**src/rtl/mem_access_unit.sv**
```systemverilog
// Memory-stage access controller for the 5-stage RV32I pipeline.
// Turns the M-stage load/store into a valid/ready request on the data-memory
// port. It stalls the pipeline until the access completes, then aligns and
// extends the load data into read_data_m.
module mem_access_unit #(
  parameter int TIMEOUT = 16,
  parameter int CNT_W   = 5
) (
  input  logic        clk,
  input  logic        rst,
  input  logic        mem_read_m,
  input  logic        mem_write_m,
  input  logic [2:0]  funct3_m,
  input  logic [31:0] alu_result_m,
  input  logic [31:0] write_data_m,
  output logic [31:0] read_data_m,
  output logic        stall_m,
  output logic        fault_m,
  output logic        dmem_req_valid,
  input  logic        dmem_req_ready,
  output logic        dmem_req_we,
  output logic [31:0] dmem_req_addr,
  output logic [31:0] dmem_req_wdata,
  output logic [3:0]  dmem_req_wstrb,
  input  logic        dmem_rsp_valid,
  input  logic [31:0] dmem_rsp_rdata
);

  typedef enum logic [1:0] {IDLE, REQ, WAIT, DONE} state_t;

  state_t           state_q, state_d;
  logic             we_q;
  logic [31:0]      addr_q;
  logic [2:0]       f3_q;
  logic [31:0]      wdata_q;
  logic [3:0]       wstrb_q;
  logic [CNT_W-1:0] cnt_q;
  logic             timeout_q;

  logic        access, f3_ok, misalign, bad, start;
  logic        cnt_last;
  logic [31:0] wdata_new;
  logic [3:0]  wstrb_new;

  // Pick the byte/half addressed by a[1:0] and sign- or zero-extend it.
  function automatic logic [31:0] extend(input logic [2:0] f3,
                                         input logic [1:0] a,
                                         input logic [31:0] w);
    logic [31:0] sh;
    sh = w >> {a, 3'b000};
    case (f3)
      3'b000:  extend = {{24{sh[7]}}, sh[7:0]};
      3'b100:  extend = {24'h0, sh[7:0]};
      3'b001:  extend = {{16{sh[15]}}, sh[15:0]};
      3'b101:  extend = {16'h0, sh[15:0]};
      default: extend = w;
    endcase
  endfunction

  // Decode legality of the M-stage access and build the store lanes.
  always_comb begin
    // NOTE: every signal driven here gets a default first so no latch is inferred.
    access    = mem_read_m | mem_write_m;
    f3_ok     = 1'b0;
    wstrb_new = 4'b0000;
    wdata_new = write_data_m;
    case (funct3_m)
      3'b000, 3'b001, 3'b010: f3_ok = 1'b1;
      3'b100, 3'b101:         f3_ok = mem_read_m;  // unsigned widths are load-only
      default:                f3_ok = 1'b0;
    endcase
    misalign = ((funct3_m[1:0] == 2'b01) & alu_result_m[0]) |
               ((funct3_m[1:0] == 2'b10) & (alu_result_m[1:0] != 2'b00));
    bad      = ~f3_ok | (mem_read_m & mem_write_m) | misalign;
    start    = (mem_read_m ^ mem_write_m) & ~bad;
    if (mem_write_m) begin
      case (funct3_m[1:0])
        2'b00: begin
          wstrb_new = 4'b0001 << alu_result_m[1:0];
          wdata_new = {4{write_data_m[7:0]}};
        end
        2'b01: begin
          wstrb_new = 4'b0011 << alu_result_m[1:0];
          wdata_new = {2{write_data_m[15:0]}};
        end
        default: wstrb_new = 4'b1111;
      endcase
    end
  end

  assign cnt_last = (cnt_q == CNT_W'(TIMEOUT - 1));

  // Next-state logic and handshake/stall outputs.
  always_comb begin
    state_d        = state_q;
    stall_m        = 1'b0;
    fault_m        = 1'b0;
    dmem_req_valid = 1'b0;
    case (state_q)
      IDLE: begin
        if (start) begin
          stall_m = 1'b1;
          state_d = REQ;
        end else if (access) begin
          fault_m = 1'b1;
        end
      end
      REQ: begin
        stall_m        = 1'b1;
        dmem_req_valid = 1'b1;
        if (dmem_req_ready) state_d = we_q ? DONE : WAIT;
      end
      WAIT: begin
        stall_m = 1'b1;
        if (dmem_rsp_valid || cnt_last) state_d = DONE;
      end
      DONE: begin
        fault_m = timeout_q;
        state_d = IDLE;
      end
      default: state_d = IDLE;
    endcase
  end

  assign dmem_req_we    = we_q;
  assign dmem_req_addr  = {addr_q[31:2], 2'b00};
  assign dmem_req_wdata = wdata_q;
  assign dmem_req_wstrb = wstrb_q;

  // State register plus latched request, wait counter, timeout flag and load data.
  always_ff @(posedge clk or posedge rst) begin
    if (rst) begin
      state_q     <= IDLE;
      we_q        <= 1'b0;
      addr_q      <= '0;
      f3_q        <= '0;
      wdata_q     <= '0;
      wstrb_q     <= '0;
      cnt_q       <= '0;
      timeout_q   <= 1'b0;
      read_data_m <= '0;
    end else begin
      // NOTE: sequential state uses non-blocking assignments so every register samples pre-edge values.
      state_q <= state_d;
      case (state_q)
        IDLE: begin
          if (start) begin
            we_q    <= mem_write_m;
            addr_q  <= alu_result_m;
            f3_q    <= funct3_m;
            wdata_q <= wdata_new;
            wstrb_q <= wstrb_new;
          end
        end
        REQ: begin
          if (dmem_req_ready) cnt_q <= '0;
        end
        WAIT: begin
          if (dmem_rsp_valid) begin
            read_data_m <= extend(f3_q, addr_q[1:0], dmem_rsp_rdata);
          end else if (cnt_last) begin
            read_data_m <= '0;
            timeout_q   <= 1'b1;
          end else begin
            cnt_q <= cnt_q + 1'b1;
          end
        end
        DONE: timeout_q <= 1'b0;
        default: ;
      endcase
    end
  end

endmodule

```
**config.mk**
```make
export PLATFORM = ihp-sg13g2
export DESIGN_NAME = mem_access_unit
export DESIGN_NICKNAME = d
export VERILOG_FILES = /design/src/rtl/mem_access_unit.sv
export SDC_FILE = /design/constraint.sdc
export NUM_CORES = 1
export LEC_CHECK = 0
export ABC_AREA = 1
export BUFFER_PORTS_ARGS = -buffer_cell sg13g2_buf_4
export CAP_MARGIN = 20
export CORE_ASPECT_RATIO = 1.25
export CORE_UTILIZATION = 30
export CTS_BUF_LIST = sg13g2_buf_4 sg13g2_buf_8
export CTS_CLUSTER_DIAMETER = 50
export CTS_CLUSTER_SIZE = 4
export DETAILED_ROUTE_END_ITERATION = 7
export GPL_TIMING_DRIVEN = 0
export PLACE_DENSITY_LB_ADDON = 0.12
export SETUP_SLACK_MARGIN = 0.02
export SKIP_LAST_GASP = 1
export SYNTH_ARGS = -nofsm -noshare
export SYNTH_HDL_FRONTEND = slang
export SYNTH_SLANG_ARGS = --single-unit
```
**constraint.sdc**
```tcl
create_clock -name clk -period 3.1 [get_ports clk]
set_clock_uncertainty 0.2 [all_clocks]
set_input_delay 0.31 -clock clk [delete_from_list [all_inputs] [get_ports clk]]
set_output_delay 0.31 -clock clk [all_outputs]
set_load 0.01 [all_outputs]
```
Word-level counts from Yosys, hierarchy flattened
Cells that the tools add are included.

Word-level logic and storage cells: 86. Output and inout bits: 104. Bits in latches: 0. ROM bits: 0. Memories: 0. Memory bits (writable): 0. Bits in registers: 112.

$mul: 0. Shift operators: 3. Equal/unequal tests: 19. Magnitude comparators: 0. Mux-type cells: 26. Div/mod/pow operators: 0. Bitwise operators: 11. Add/subtract/negate cells: 1. Reduce and logical (&&, ||, !) cells: 17.

Operators with widths (number): $pmux 32 s4 (1); $mux 32 (3); $pmux 32 s2 (1); $shr 32x5->16 (1); $mux 5 (3); $eq 3x3->1 const B (4); $ne 2x2->1 const B (6); $pmux 5 s2 (1); $pmux 1 s2 (4); $pmux 2 s4 (1); $pmux 4 s2 (1); $reduce_bool 2->1 (4); $mux 1 (7); $eq 2x2->1 const B (3); $eq 3x1->1 const B (2); $logic_not 3->1 (2); $mux 2 (3); $reduce_and 3->1 (2); $add 5x1->5 const B (1); $eq 5x4->1 const B (1); $and 1x1->1 (4); $eq 2x1->1 const B (2); $logic_not 2->1 (2); $mux 4 (1); other kinds (11) (17).

Logic depth before layout (Yosys ltp)
Gate-level depths: netlist of the first run.

Depth in word-level cells: 10. Mapped depth: 11.

Worst setup path before layout of the first run
OpenSTA, ideal clock, no wires.

Path type: input to output. Start point: input port funct3_m[1]. End point: output port fault_m. Stages: 7. Setup slack: 1729 ps. Buffers on the path: 2. Arrival: 861 ps. Path through: buf_8 nor2_1 buf_4 nand2_2 nand3_1 nand2_1 o21ai_1.

Longest elaborated chain between the ends: 10.

Ends and longest elaborated chain: from (decl) (RTL line 13) `input logic [2:0] funct3_m,`; $eq 3x1->1, or another cell as far along (RTL line 67) `case (funct3_m)`; $reduce_or 3->1 or $reduce_or 2->1 (tied branches) (RTL line 67); $pmux 1 s2 (RTL line 67); $not 1->1 (RTL line 74) `bad = ~f3_ok | (mem_read_m & mem_write_m) | misalign;`; $or 1x1->1 (RTL line 74); $or 1x1->1 (*) (RTL line 74); $not 1->1 (*) (RTL line 75) `start = (mem_read_m ^ mem_write_m) & ~bad;`; $and 1x1->1 (*) (RTL line 75); $mux 1 (*) (RTL line 101) `if (start) begin`; $pmux 1 s2 (*) (RTL line 99) `case (state_q)`; to (decl) (RTL line 18) `output logic fault_m,`.

Mark *: on every way between the ends. The rest lies on a longest branch, timed or not.

Final worst setup path of the first run
Start point: input port funct3_m[0]. End point: register f3_q[1].

Longest elaborated chain between the ends: 9.

Ends and longest elaborated chain: $eq 3x1->1, or another cell as far along (RTL line 67); $reduce_or 3->1 or $reduce_or 2->1 (tied branches) (RTL line 67); $pmux 1 s2 (RTL line 67); $not 1->1 (RTL line 74); $or 1x1->1 (RTL line 74); $or 1x1->1 (*) (RTL line 74); $not 1->1 (*) (RTL line 75); $and 1x1->1 (*) (RTL line 75); $reduce_and 2->1 (no source line) (*); to (signal assigned) (RTL line 150) `f3_q <= funct3_m;`; to (decl) (RTL line 34) `logic [2:0] f3_q;`.

Marked as above. A chain may end at the register's enable or synchronous reset.

==> results by stage, run 1 <==
Status:
- The flow ran to the end, but the final reports show violations.
- The checks that failed: max-fanout violations.

Power:
- The cell leakage power is around 1400 nW.
- The worst voltage drop across the vdd grid is about 5.0 mV.
- The power density relative to cell area is 404.5 nW/um^2.
- The design draws 6.122 mW.

Worst setup path:
- The launching point of the worst reg2reg path is state_q[1].
- Tracing the worst setup path back leads to its startpoint at funct3_m[0].
- The buffer and inverter count on the worst path is 10.
- STA classifies the critical path endpoint as a flop.
- At the worst endpoint, the arrival time is 2220 ps.
- The slowest stage of the critical path is the buf_1 cell.
- The largest single stage delay on the critical path is 270 ps.
- Grouping stages by cell kind, the critical path spends the most delay in buffers and inverters.
- The critical path is of the in2reg type.
- Counting stages on the worst path, the most repeated cell is buf_1.
- The largest driver fanout on the critical path is 8.
- The worst register-to-register path has a setup slack of 1110 ps.
- The critical path goes through buf_4, inv_1, nor2_1, buf_4, buf_1, nand2_2, nand4_1, buf_8, buf_1, buf_16, buf_1, buf_8, buf_1, o21ai_1.
- The required time of the worst setup path is 3010 ps.
- The kind of start point of the critical path is an input port.

Routing:
- The average routed wire per standard cell is 28.86 um.
- The final wirelength is 30250 um.
- In the routed layout, each cell is associated on average with a via count of 5.384.
- The iteration count of the initial detailed-routing pass is 4.
- The number of design rule violations left after detail routing is 0.
- The remaining number of nets flagged by the antenna check after routing is 0.
- The starting DRC count in detailed routing is 240.
- Across all layers, the routed design uses 5642 vias.

Final layout:
- Once layout is done, the placed cells without fillers occupy between 15000 and 20000 um^2.
- The area added between synthesis and finish is 36.47%.
- The post-layout utilization of the core is between 40% and 50%.
- The final non-filler cell total is ~1000.
- Cells with a size suffix above 1 make up 28.91% of the layout.
- The filler cells instantiated in the layout total 2302.
- For this run, the post-layout net count is 1155.
- The multi-input combinational cells in the finished layout cover a total of 4150 um^2.
- The total inserted antenna cells is 0.
- The sequential standard cell area is approximately 5500 um^2.

Die:
- The die covers roughly 52000 um^2.
- The row count is 56.
- The vertical die dimension is 250.0 um.
- The starting density of the core is 30.57%.
- The die is 207.0 um wide.
- The standard cell core area is between 30000 and 40000 um^2.
- Across the placement rows, the number of tap cells is 0.
- The number of top-level design ports is 209.

Clock tree:
- At the later pin of the worst-skew pair, clock insertion delay measures 240 ps.
- TritonCTS created 17 clock buffers.
- The maximum count of clock buffers along a single path is 2.
- The deepest level of the CTS H-tree is 4.
- The clock sink total is about 110.
- The clock root buffer is buf_8.
- Clock-pin slew was measured on the worst setup and hold paths at 40 ps.
- The clock tree from TritonCTS is built.

Global routing:
- The via count of the first global-routing pass was 6228.
- The final global-route overflow total is 0.
- The initial antenna violation count is 0.
- The global-route usage over all layers is 7.952%.
- Entering global routing, the biggest net connects 17 pins.
- The first global-routing pass estimated 45110 um of wire.

Timing:
- The worst-case headroom to the max-slew limit is 87.25%.
- Setup repair after global routing left no endpoint under its margin.
- The worst path setup slack after routing is between 700 and 800 ps.
- Based on the critical path, the design can be clocked at up to 0.4344 GHz.
- The worst hold slack is 41.77 ps.
- The number of max-fanout violations in the final report came to 1.
- The accumulated negative setup slack is 0 ps.
- The number of failing hold endpoints at the final stage came to 0.
- The final count of pins violating max slew is 0.
- After layout, the worst path uses 74.26% of the clock period.
- The clock period could shrink to 2302 ps.
- Setup violations remaining at the end of the flow were counted as 0.
- The transition time of the tightest slew-check pin is approximately 320 ps.

Logic synthesis:
- The combined area of all synthesized cells is 11090 um^2.
- The sequential-to-total area share from yosys stat is roughly half.
- Averaged over all synthesized cells, the footprint is 14.75 um^2.
- The flop and latch count out of synthesis is 112.
- The count of different cell masters after synthesis is 26.
- The number of cells produced by synthesis is 752.
- The number of synthesis warnings is 1.

Min path:
- The worst min-delay path category is in2reg.
- The worst hold path begins at alu_result_m[27].

Job:
- The reported max-cap violation count is 0.

Placed design:
- The total instance count after detailed placement is 1015.
- Routability-driven placement finished with a final weighted congestion of about 0.56.
- After detailed placement, the total cell area comes to 14470 um^2.
- The number of port buffers is 203.
- Detailed placement ended at an HPWL of 25000 um.
- The pre-CTS setup slack is ~470 ps.
[cell usage in the layout (no fill, tap or decap), drive strengths merged]
cell type    netlist  routed
a22oi             15      15
tielo              1       2
o21ai            102     102
inv               78      78
nand2b             3       3
nor2              38      38
nor2b              2       2
dfrbpq           112     112
nand3             30      30
nor3               3       3
a21oi             45      45
buf               75     354
nand2            231     231
nand4              1       1
dlygate4sd3        0      16
a21o              15      15
nand3b             1       1
[worst min-delay path, stage by stage]
cell and delay, ps:
buf_4 60, inv_1 30, o21ai_1 50
[Yosys cell counts]
library cell | number | share of area (%)
a21o_1 | 15 | 1.7
buf_2 | 10 | 0.82
nand2_1 | 199 | 13
nor2_2 | 6 | 0.59
inv_8 | 3 | 0.49
nand4_1 | 1 | 0.098
buf_4 | 5 | 0.65
nor2b_2 | 1 | 0.11
nor2b_1 | 1 | 0.082
dfrbpq_1 | 112 | 49
a21oi_1 | 45 | 3.7
inv_4 | 1 | 0.098
buf_16 | 2 | 0.82
tielo | 1 | 0.065
a22oi_1 | 15 | 1.5
nand3b_1 | 1 | 0.11
nor3_1 | 3 | 0.25
inv_1 | 69 | 3.4
nand2b_1 | 3 | 0.25
nand3_1 | 30 | 2.5
nor2_1 | 32 | 2.1
o21ai_1 | 102 | 8.3
inv_2 | 5 | 0.33
buf_1 | 40 | 2.6
nand2_2 | 32 | 3.1
buf_8 | 18 | 3.8
[sequential cells by signal, summed over array words and instances, names as in the netlist]
| name | flops |
|---|---|
| addr_q | 32 |
| dmem_req_wdata | 32 |
| read_data_m | 32 |
| cnt_q | 5 |
| dmem_req_wstrb | 4 |
| f3_q | 3 |
| state_q | 2 |
| dmem_req_we | 1 |
| timeout_q | 1 |
[kinds of logic (layout without fill, tap and decap cells)]
family / count (synthesis) / after routing / share of synthesized area (%)
simple gates: 309 / 309 / 22.20
compound gates: 177 / 177 / 15.21
buf+inv: 153 / 448 / 13.04
flops: 112 / 112 / 49.48
other cells: 1 / 2 / 0.06545
[area by class of cell]
cell class | count | share of cell area (%)
repair buffers | 278 | 24.03
inverters | 78 | 3.153
flip-flops and latches | 112 | 36.25
tie cells | 2 | 0.09591
clock buffers | 17 | 2.650
plain buffers | 75 | 6.402
multi-input cells | 486 | 27.42
[power breakdown]
part / switching [mW] / internal (mW)
Clock: 0.362 / 0.400
Sequential: 0.230 / 2.82
Combinational: 1.10 / 1.21
[timing repair]
item	in CTS	in global routing
setup buffers	0	0
gates resized for setup	0	0
hold endpoints to repair	0	16
endpoints found under the setup margin	0	0
hold buffers	0	16
[metal layers]
metal	wire [um]	up-vias	GRT usage, %
Metal3	14280	63	13.44
Metal1	-	3052	-
Metal5	0	-	0
Metal4	465	0	0
Metal2	15510	2527	18.84
[final timing paths]
path	depth (start not counted)	to
worst max-delay path	14	f3_q[1]
worst min-delay path	3	addr_q[27]
worst max register to register	9	f3_q[1]
worst min register to register	2	addr_q[12]
max in group asynchronous	6	addr_q[15]
min in group asynchronous	3	read_data_m[19]
(Power assumes the default switching activity.)
==> inputs of run 2 (changes only) <==
==> constraint.sdc (replaced) <==
create_clock -name clk -period 2 [get_ports clk]
set_clock_uncertainty 0.2 [all_clocks]
set_input_delay 0.2 -clock clk [delete_from_list [all_inputs] [get_ports clk]]
set_output_delay 0.2 -clock clk [all_outputs]
set_load 0.01 [all_outputs]
==> run 2 against run 1 <==
Net effect:
- the flow still finishes with violations (max-fanout violations)
- global-route usage up 0.30 points
- clock power up 56%
- first-iteration DRC count grew 2.9%
- hold slack improved by 0.87 ps
==> results by stage, run 2 (synthesis results as in run 1) <==
Status:
- The flow ran to the end, but the final reports show violations.
- The checks that failed: max-fanout violations.

Global routing:
- The final global-route overflow total is 0 (unchanged).
- The pin count of the biggest net entering global routing is 17 (unchanged).
- The initial antenna violation count was 0 (unchanged).
- The global-route usage over all layers came to 8.249% (+0.30 points).
- The global-route wire length before repair is 46860 um (+3.9%).
- The via count of the first global-routing pass came to 6481 (+4.1%).

Worst setup path:
- Traced cell by cell, the critical path runs through buf_4, inv_1, nor2_1, buf_4, buf_2, nand2_2, nand4_1, buf_8, buf_2, buf_16, buf_2, buf_8, buf_1, o21ai_1.
- STA classifies the critical path endpoint as a flop.
- The required time of the worst setup path is 1920 ps (-1090 ps).
- The arrival time at the worst endpoint came to 1790 ps (-430 ps).
- Among the stages of the critical path, the cell type that occurs most often is buf_2.
- The depth of the most critical reg-to-reg path is 9 (unchanged).
- The largest driver fanout on the critical path is 8 (unchanged).
- The buffer and inverter count on the worst path is 10 (unchanged).
- The worst register-to-register path begins at state_q[1].
- The delay of the slowest cell on the worst path is 200 ps (-70 ps).
- The worst register-to-register path ends at dmem_req_wdata[17].
- The kind of start point of the critical path is an input port.
- The cell type of the slowest stage on the worst timing path is buf_1.
- The register-to-register setup slack is 170 ps (-940 ps).
- Grouping stages by cell kind, the critical path spends the most delay in buffers and inverters.
- The type of the worst setup path is in2reg.

Timing:
- The maximum frequency from static timing analysis is 0.5347 GHz.
- The final number of setup-violating endpoints is 0 (unchanged).
- The number of max-fanout violations in the final report came to 1 (unchanged).
- The number of failing hold endpoints at the final stage was 0 (unchanged).
- The transition time of the tightest slew-check pin is 293.2 ps (-26.43 ps).
- The worst-case headroom to the max-slew limit came to 88.31% (+1.1 points).
- The worst path uses between 90 and 100% of the clock period.
- Setup repair after global routing left no endpoint under its margin.
- The worst path setup slack after routing came to 129.9 ps (-668.1 ps).
- The minimum clock period is ~1900 ps.
- The final count of pins violating max slew came to 0 (unchanged).

Power:
- The proportion of power drawn by flip-flops and latches is 49.2% (-0.6 points).
- The cell leakage power is 1396 nW (-2.0%).
- The proportion of total power due to net switching came to 27.79% (+0.21 points).
- The net switching power of the design is 2.666 mW (+58%).
- The part of the total power dissipated in combinational logic came to 38.4% (+0.7 points).
- The cell-internal power is 6.926 mW (+56%).
- The worst voltage drop across the vdd grid is 7.840 mV (+58%).
- The power density relative to cell area is 599.1 nW/um^2 (+48%).
- The share of power burned in the clock network came to 12.4% (about the same).

Die:
- The row count is 56 (unchanged).
- The die area is 51730 um^2 (unchanged).
- The horizontal die dimension is 207.0 um (unchanged).
- The standard cell core area is 36270 um^2 (unchanged).
- The starting density of the core came to 30.57% (unchanged).
- The number of tap cells inserted is 0 (unchanged).
- The vertical die dimension is 250.0 um (unchanged).
- The number of top-level design ports is 209 (unchanged).

Clock tree:
- The clock tree from TritonCTS is built.
- The maximum count of clock buffers along a single path is 2 (unchanged).
- The clock sink total came to 112 (unchanged).
- The total clock buffers created by CTS came to 17 (unchanged).
- The clock input transition at the sequential cells of the worst setup and hold paths was 40 ps (about the same).
- The clock insertion delay at the later pin of the skew report is 240 ps (about the same).
- The deepest level of the CTS H-tree is 4 (unchanged).
- The clock root buffer is buf_8.
- The total setup buffers inserted after CTS is 0 (unchanged).

Final layout:
- The sequential standard cell area is 5487 um^2 (unchanged).
- The total area of multi-input combinational cells is 4150 um^2 (unchanged).
- The total inserted antenna cells is 0 (unchanged).
- The most frequent standard cell in the layout excluding fill and tap cells is buf_4.
- The layout filler cell count is 2218 (-3.6%).
- The final non-filler cell total is 1101 (+5.1%).
- The fraction of final layout cells sized beyond drive strength 1 came to 27.88% (-1.0 points).
- The area added between synthesis and finish is 44.42%.
- In the layout the commonest cells are 208 x buf_4, 199 x nand2_1, 112 x dfrbpq_1.
- The net count reported at finish is 1208 (+4.6%).

Routing:
- The number of design rule violations left after detail routing is 0 (unchanged).
- The average routed wire per standard cell is 28.55 um (-1.1%).
- The via density per instance came to 5.408 (+0.45%).
- The iteration count of the initial detailed-routing pass is 4 (unchanged).
- The via total after detailed routing is 5954 (+5.5%).
- The final wirelength is 31430 um (+3.9%).
- The starting DRC count in detailed routing came to 247 (+2.9%).
- The remaining number of nets flagged by the antenna check after routing is 0 (unchanged).

Placed design:
- The pre-CTS setup slack is -562.1 ps (-1029 ps).
- The number of port buffers was 203 (unchanged).
- The routability congestion estimate from global placement is 0.5651 (+1.1%).
- The placed wire-length estimate came to 25150 um (+0.60%).
- The total instance count after detailed placement is 1014 (-0.099%).

Min path:
- The hold path depth is 4 (+1).
- The worst min-delay path category is in2reg.
- The start point of the worst min-delay path is alu_result_m[1].
- The end point of the worst hold path is dmem_req_wstrb[2].

Job:
- The reported max-cap violation count is 0 (unchanged).
## run 2: worst reg2reg max path, stage by stage (launching register included)
cell,delay (ps)
dfrbpq_1,240
nor2_1,120
nand4_1,170
buf_8,120
buf_2,150
buf_16,110
buf_2,160
buf_8,120
buf_1,170
o21ai_1,130
## run 2: power by group through the flow
stage	sequential, mW	combinational, mW	clock [mW]
after floorplan	4.79	1.74	0
after global placement	4.76	3.51	0
after detailed placement	4.75	3.64	0
after CTS	4.73	3.74	1.23
after global routing	4.80	4.06	1.31
final	4.72	3.69	1.19
## run 2: repair_timing
| action | 4_1_cts | 5_1_grt |
|---|---|---|
| hold buffers | 70 | 0 |
| endpoints found under the hold margin | 75 | 0 |
| endpoints found under the setup margin | 60 | 0 |
| resized for setup | 3 | 0 |
## run 2: metrics by stage
| step | utilization [%] | TNS, ps | power, mW | instance area, um^2 | hold slack, ps |
|---|---|---|---|---|---|
| floorplan | - | 0 | 6.531 | 11100 | 64.65 |
| global placement | 38.72 | -15840 | 8.278 | 14050 | 76.50 |
| detailed placement | 39.88 | -30260 | 8.395 | 14470 | 80.00 |
| CTS | 44.15 | 0 | 9.701 | 16020 | 23.81 |
| global route | 44.15 | 0 | 10.18 | 16020 | 27.74 |
| finish | 44.15 | 0 | 9.594 | 16020 | 42.64 |
## run 2: worst max path at each step
stage                start                  to  slack, ps  cells past startpoint
5_1_grt         state_q[1]           addr_q[2]         30                      9
3_3_place_gp           rst  dmem_req_wdata[11]       -200                      2
4_1_cts        funct3_m[0]  dmem_req_wdata[18]        110                     14
3_5_place_dp   funct3_m[0]  dmem_req_wdata[13]       -560                     14
2_1_floorplan          rst           addr_q[0]        410                      1
6_report       funct3_m[0]  dmem_req_wdata[17]        130                     14
## run 2: layer usage
metal | vias up | wire length, um | global-route usage [%]
Metal3 | 76 | 14710 | 13.66
Metal4 | 0 | 392 | 0
Metal5 | - | 0 | 0
Metal1 | 3161 | - | -
Metal2 | 2717 | 16330 | 19.89
## run 2: area by class of cell
| type | count | share of cell area (%) |
|---|---|---|
| timing repair buffer | 331 | 28.20 |
| tie | 2 | 0.09063 |
| clock buffer | 17 | 2.504 |
| buffer | 75 | 6.050 |
| inverter | 78 | 2.991 |
| multi-input combinational | 486 | 25.91 |
| sequential | 112 | 34.26 |
